===== config.mk =====
export PLATFORM = ihp-sg13g2
export DESIGN_NAME = cnt_seq_ctrl
export DESIGN_NICKNAME = d
export VERILOG_FILES = /design/src/rtl/cnt_seq_pkg.sv /design/src/rtl/cnt_seq_ctrl.sv
export SDC_FILE = /design/constraint.sdc
export NUM_CORES = 1
export LEC_CHECK = 0
export BUFFER_PORTS_ARGS = -buffer_cell sg13g2_buf_4
export CAP_MARGIN = 10
export CELL_PAD_IN_SITES_DETAIL_PLACEMENT = 0
export CELL_PAD_IN_SITES_GLOBAL_PLACEMENT = 1
export CORE_UTILIZATION = 43
export DETAILED_ROUTE_END_ITERATION = 6
export PLACE_DENSITY_LB_ADDON = 0.08
export SYNTH_ARGS = -nofsm -noshare
export SYNTH_HDL_FRONTEND = slang
export SYNTH_SLANG_ARGS = --single-unit

===== constraint.sdc =====
create_clock -name Clk -period 1.5 [get_ports Clk]
set_input_delay 0.225 -clock Clk [delete_from_list [all_inputs] [get_ports Clk]]
set_output_delay 0.225 -clock Clk [all_outputs]
set_load 0.005 [all_outputs]

===== src/rtl/cnt_seq_pkg.sv =====
// -----------------------------------------------------------------------------
// cnt_seq_pkg
// Shared types for the counter sequencing controller.
//   state_t : controller state encoding (S_IDLE, S_LOAD, S_RUN)
// -----------------------------------------------------------------------------
package cnt_seq_pkg;

    typedef enum logic [1:0] {
        S_IDLE = 2'd0,
        S_LOAD = 2'd1,
        S_RUN  = 2'd2
    } state_t;

endpackage


===== src/rtl/cnt_seq_ctrl.sv =====
// -----------------------------------------------------------------------------
// cnt_seq_ctrl
// Sequencing controller for a loadable up-counter. It loads the counter with a
// latched base value and lets it count up to a latched limit. It then either
// reloads for another interval or stops with the counter holding at the limit.
//
// Ports
//   Clk     in   rising-edge clock
//   reset   in   synchronous, active-high reset
//   start   in   begin a sequence (only looked at in IDLE)
//   stop    in   abort, honoured in every state, highest priority
//   base    in   [n-1:0] interval start value, latched on accepted start
//   limit   in   [n-1:0] interval end value, latched on accepted start
//   reps    in   [m-1:0] interval count, 0 = run until stop
//   cnt_q   in   [n-1:0] counter output
//   cnt_en  out  counter enable      (combinational)
//   cnt_ld  out  counter load        (combinational)
//   cnt_d   out  [n-1:0] counter load data = latched base
//   busy    out  high while in LOAD or RUN (registered)
//   tick    out  interval-end pulse  (combinational)
//   done    out  sequence-complete pulse (registered)
//   err     out  start-rejected pulse, limit < base (registered)
//
// States
//   state  | meaning
//   S_IDLE | counter parked, waiting for a valid start
//   S_LOAD | one cycle, counter loads base
//   S_RUN  | counter increments; reload or finish at limit
// -----------------------------------------------------------------------------
module cnt_seq_ctrl
    import cnt_seq_pkg::*;
#(
    parameter int n = 4,
    parameter int m = 8
)
(
    input  logic         Clk,
    input  logic         reset,
    input  logic         start,
    input  logic         stop,
    input  logic [n-1:0] base,
    input  logic [n-1:0] limit,
    input  logic [m-1:0] reps,
    input  logic [n-1:0] cnt_q,
    output logic         cnt_en,
    output logic         cnt_ld,
    output logic [n-1:0] cnt_d,
    output logic         busy,
    output logic         tick,
    output logic         done,
    output logic         err
);

    state_t       state_r;
    state_t       state_nxt;

    logic [n-1:0] base_r;
    logic [n-1:0] limit_r;
    logic [m-1:0] reps_r;
    logic [m-1:0] rep_cnt;

    logic         busy_r;
    logic         done_r;
    logic         err_r;

    logic         accept;
    logic         reject;
    logic         finish;
    logic         rep_dec;
    logic         at_limit;
    logic         run_forever;
    logic         more_reps;

    assign at_limit    = (cnt_q == limit_r);
    assign run_forever = (reps_r == '0);
    assign more_reps   = (rep_cnt > m'(1));

    always_comb begin
        state_nxt = state_r;
        cnt_en    = 1'b0;
        cnt_ld    = 1'b0;
        tick      = 1'b0;
        accept    = 1'b0;
        reject    = 1'b0;
        finish    = 1'b0;
        rep_dec   = 1'b0;

        case (state_r)
            S_IDLE: begin
                if (start && !stop) begin
                    if (limit < base) begin
                        reject = 1'b1;
                    end else begin
                        accept    = 1'b1;
                        state_nxt = S_LOAD;
                    end
                end
            end

            S_LOAD: begin
                if (stop) begin
                    state_nxt = S_IDLE;
                end else begin
                    cnt_en    = 1'b1;
                    cnt_ld    = 1'b1;
                    state_nxt = S_RUN;
                end
            end

            S_RUN: begin
                if (stop) begin
                    state_nxt = S_IDLE;
                end else begin
                    cnt_en = 1'b1;
                    if (at_limit) begin
                        tick = 1'b1;
                        if (run_forever || more_reps) begin
                            cnt_ld  = 1'b1;
                            rep_dec = !run_forever;
                        end else begin
                            // last interval: leave the counter parked at limit
                            cnt_en    = 1'b0;
                            finish    = 1'b1;
                            state_nxt = S_IDLE;
                        end
                    end
                end
            end

            default: begin
                state_nxt = S_IDLE;
            end
        endcase
    end

    always_ff @(posedge Clk) begin
        if (reset) begin
            state_r <= S_IDLE;
            base_r  <= '0;
            limit_r <= '0;
            reps_r  <= '0;
            rep_cnt <= '0;
            busy_r  <= 1'b0;
            done_r  <= 1'b0;
            err_r   <= 1'b0;
        end else begin
            state_r <= state_nxt;
            if (accept) begin
                base_r  <= base;
                limit_r <= limit;
                reps_r  <= reps;
                rep_cnt <= reps;
            end else if (rep_dec) begin
                rep_cnt <= rep_cnt - m'(1);
            end
            // registered view of "next state is not IDLE" so busy tracks state_r
            busy_r <= (state_nxt != S_IDLE);
            done_r <= finish;
            err_r  <= reject;
        end
    end

    assign cnt_d = base_r;
    assign busy  = busy_r;
    assign done  = done_r;
    assign err   = err_r;

endmodule


==> reports/results.ini <==
[clocking]
cts_buffers=9
root_buffer=buf_4
htree_levels=3
cts_tree=built
cts.sinks=29
clock_latency_ns=0.22
path_clk_slew_ns=0.04
cts-hold-fix-buffers=0
clk_path_buf_depth=2

[run]
maxCapViolations=0

[timing]
clock_skew_ns=0.004212
finalSetupViolCount=0
drv_fanout=0
relSlewSlack=0.8974
setup_slack_ns=0.1246
rsz0062_at_grt=no
maxSlewViolCount=0
hold_violations=0
tightest_slew_ns=0.2574
fmax_mhz=727.1
fin_setup_tns_ns=0
period_minus_slack_ns=1.375
post-route-period-util=0.9169

[drt]
vias_per_cell=5.754
first_pass_iters=4
wire_per_inst_um=22.26
drc_errors=0
wl_metal4_um=132
routed_wl_mm=5.967
wl_metal2_mm=3.320
ant_nets=0
vias=1542
wl_metal3_mm=2.515
dr.first_iter.drc_count=43

[pwr]
finalPower_w=0.001743
leakage_nw=185.8
p_per_area_nw_per_um2=454.0
ir_worst_vdd_mv=3.808

[layout]
final_nets=291
stdcell_count=268
area_delta_synth_final_pct=31.35
final_cell_area_um2=3839
n_fill_cell=367
drive_gt1_frac=0.1978
diodes=0

[logic_synthesis]
synth_comb_area_leader=simple AND/OR/NAND/NOR gates
yosys.area.top_type_share=0.4861
ys_seq_elements=29
syn_area_um2=2923
synthTopCellsByArea=dfrbpq_1 (49%), o21ai_1 (7.4%), nand3_1 (5.9%)
synth-simple-area-share=0.2185
synthXorXnorAreaFrac=0.01987
synth.most_common_cell=dfrbpq_1
synthCells=189
synth.top_cells.by_count=dfrbpq_1 (29), o21ai_1 (24), nand3_1 (19)
synthFlopType=dfrbpq_1
yosys_warnings=1
synthMuxAreaShare=0
synth.distinct_cells=27
ys_seq_area_frac=0.4861
synth-compound-area-share=0.2079
synth_area_per_cell_um2=15.47
synth_largest_area_cell=dfrbpq_1

[die]
dieHeight_um=117.4
start_util=0.4486
row_count=21
boundaryPins=34
dieArea_um2=13790
nWellTaps=0
core_area_um2=6516
chipWidth_um=117.4

[worst_hold_path]
min_path_cells=2
hp-class=input port to flop

[critical_path]
cpMaxStageDelayCell=dfrbpq_1
r2r_cells=6
slowest_delay_ns=0.21
endpoint_kind=output pin
startpoint_type=flop
crit_chain=nor4_2, and2_2, nand3b_1, a21oi_1, nor2_1, buf_4
cp.required_ns=1.27
cp_max_fo=5
arrival_ns=1.15
critical_path_class=flop to output pin

[grt]
grt_pass1_vias=1558
gr-total-overflow=0
grt_pass1_wl_mm=9.648
antenna_found_initial=0
grt_max_degree=9
grt_usage=0.06297

[place]
dpl_worst_slack_ns=0.2211
placed_cell_area_um2=3642
gp_congestion=0.4833
place_hpwl_mm=4.718
place_inst=255
port_buffers=33

[status]
outcome=finished clean

registers in the layout, indices dropped and copies added, names as in the netlist:
signal / cells
rep_cnt: 8
cnt_d: 4
err: 1
state_r: 2
done: 1
busy: 1
reps_r: 8
limit_r: 4
layer usage:
| metal | vias to the layer above | GRT usage | part of all wire |
|---|---|---|---|
| Metal5 | - | 0 | 0 |
| Metal3 | 31 | 0.09394 | 0.42 |
| Metal4 | 0 | 0 | 0.022 |
| Metal1 | 833 | - | - |
| Metal2 | 678 | 0.1674 | 0.56 |
final timing paths:
path,from,to,slack [ns]
min,reset,err$_SDFF_PP0_,0.16
min reg2reg,cnt_d[1]$_SDFFE_PP0P_,cnt_d[1]$_SDFFE_PP0P_,0.32
max,rep_cnt[4]$_SDFFE_PP0P_,cnt_en,0.12
max reg2reg,state_r[1]$_SDFF_PP0_,rep_cnt[4]$_SDFFE_PP0P_,0.28
report_power, final:
part / switching (W) / internal, W
sequential: 0.0000159 / 0.00109
combinational: 0.000123 / 0.000104
clock: 0.000187 / 0.000225
logic make-up after synthesis:
kind of cell / Yosys count
AND/OR/NAND/NOR: 66
AO/OA/AOI/OAI: 60
flip-flops: 29
buffers and inverters: 29
XOR/XNOR: 4
other: 1
cells in the final DEF, fill, tap and decap left out:
master	instances
nor3_1	2
a22oi_1	8
nor2_1	7
a21oi_1	18
nand4_1	3
buf_1	16
inv_1	19
o21ai_1	24
nor3_2	1
and4_1	2
dfrbpq_1	29
and3_1	1
nand2_1	3
a221oi_1	7
xor2_1	4
nor4_2	4
buf_4	43
inv_2	1
tiehi	29
nand2b_1	5
nand3b_1	3
a21o_1	3
buf_2	1
nor2b_1	6
or2_1	3
nand3_1	19
and2_2	2
nor2_2	1
nor4_1	4
repair_timing:
action / CTS / global route
setup buffers: 0 / 1
endpoints found under the setup margin: 0 / 1
gates resized for setup: 0 / 6
final cells by class:
cell class,instances,area (um^2),area share
multi-input cells,130,1348,0.3511
clock inverters,3,16.33,0.004253
inverters,17,94.35,0.02457
tie cells,29,210.5,0.05482
repair buffers,51,618.7,0.1612
clock buffers,9,130.6,0.03403
flip-flops and latches,29,1421,0.3700
critical path: cells and delay by family, from the launching register on:
kind,cells,cell delay [ns]
compound gates,1,0.15
buf+inv,1,0.08
flops,1,0.21
simple gates,4,0.50
stage by stage:
stage | hold WS (ns) | utilization
2_1_floorplan | 0.2850 | -
5_1_grt | 0.1507 | 0.5893
4_1_cts | 0.1564 | 0.5815
6_report | 0.1650 | 0.5893
3_3_place_gp | 0.3005 | 0.5589
3_5_place_dp | 0.3057 | 0.5589
Note: power is estimated with default switching activity, not from simulation.
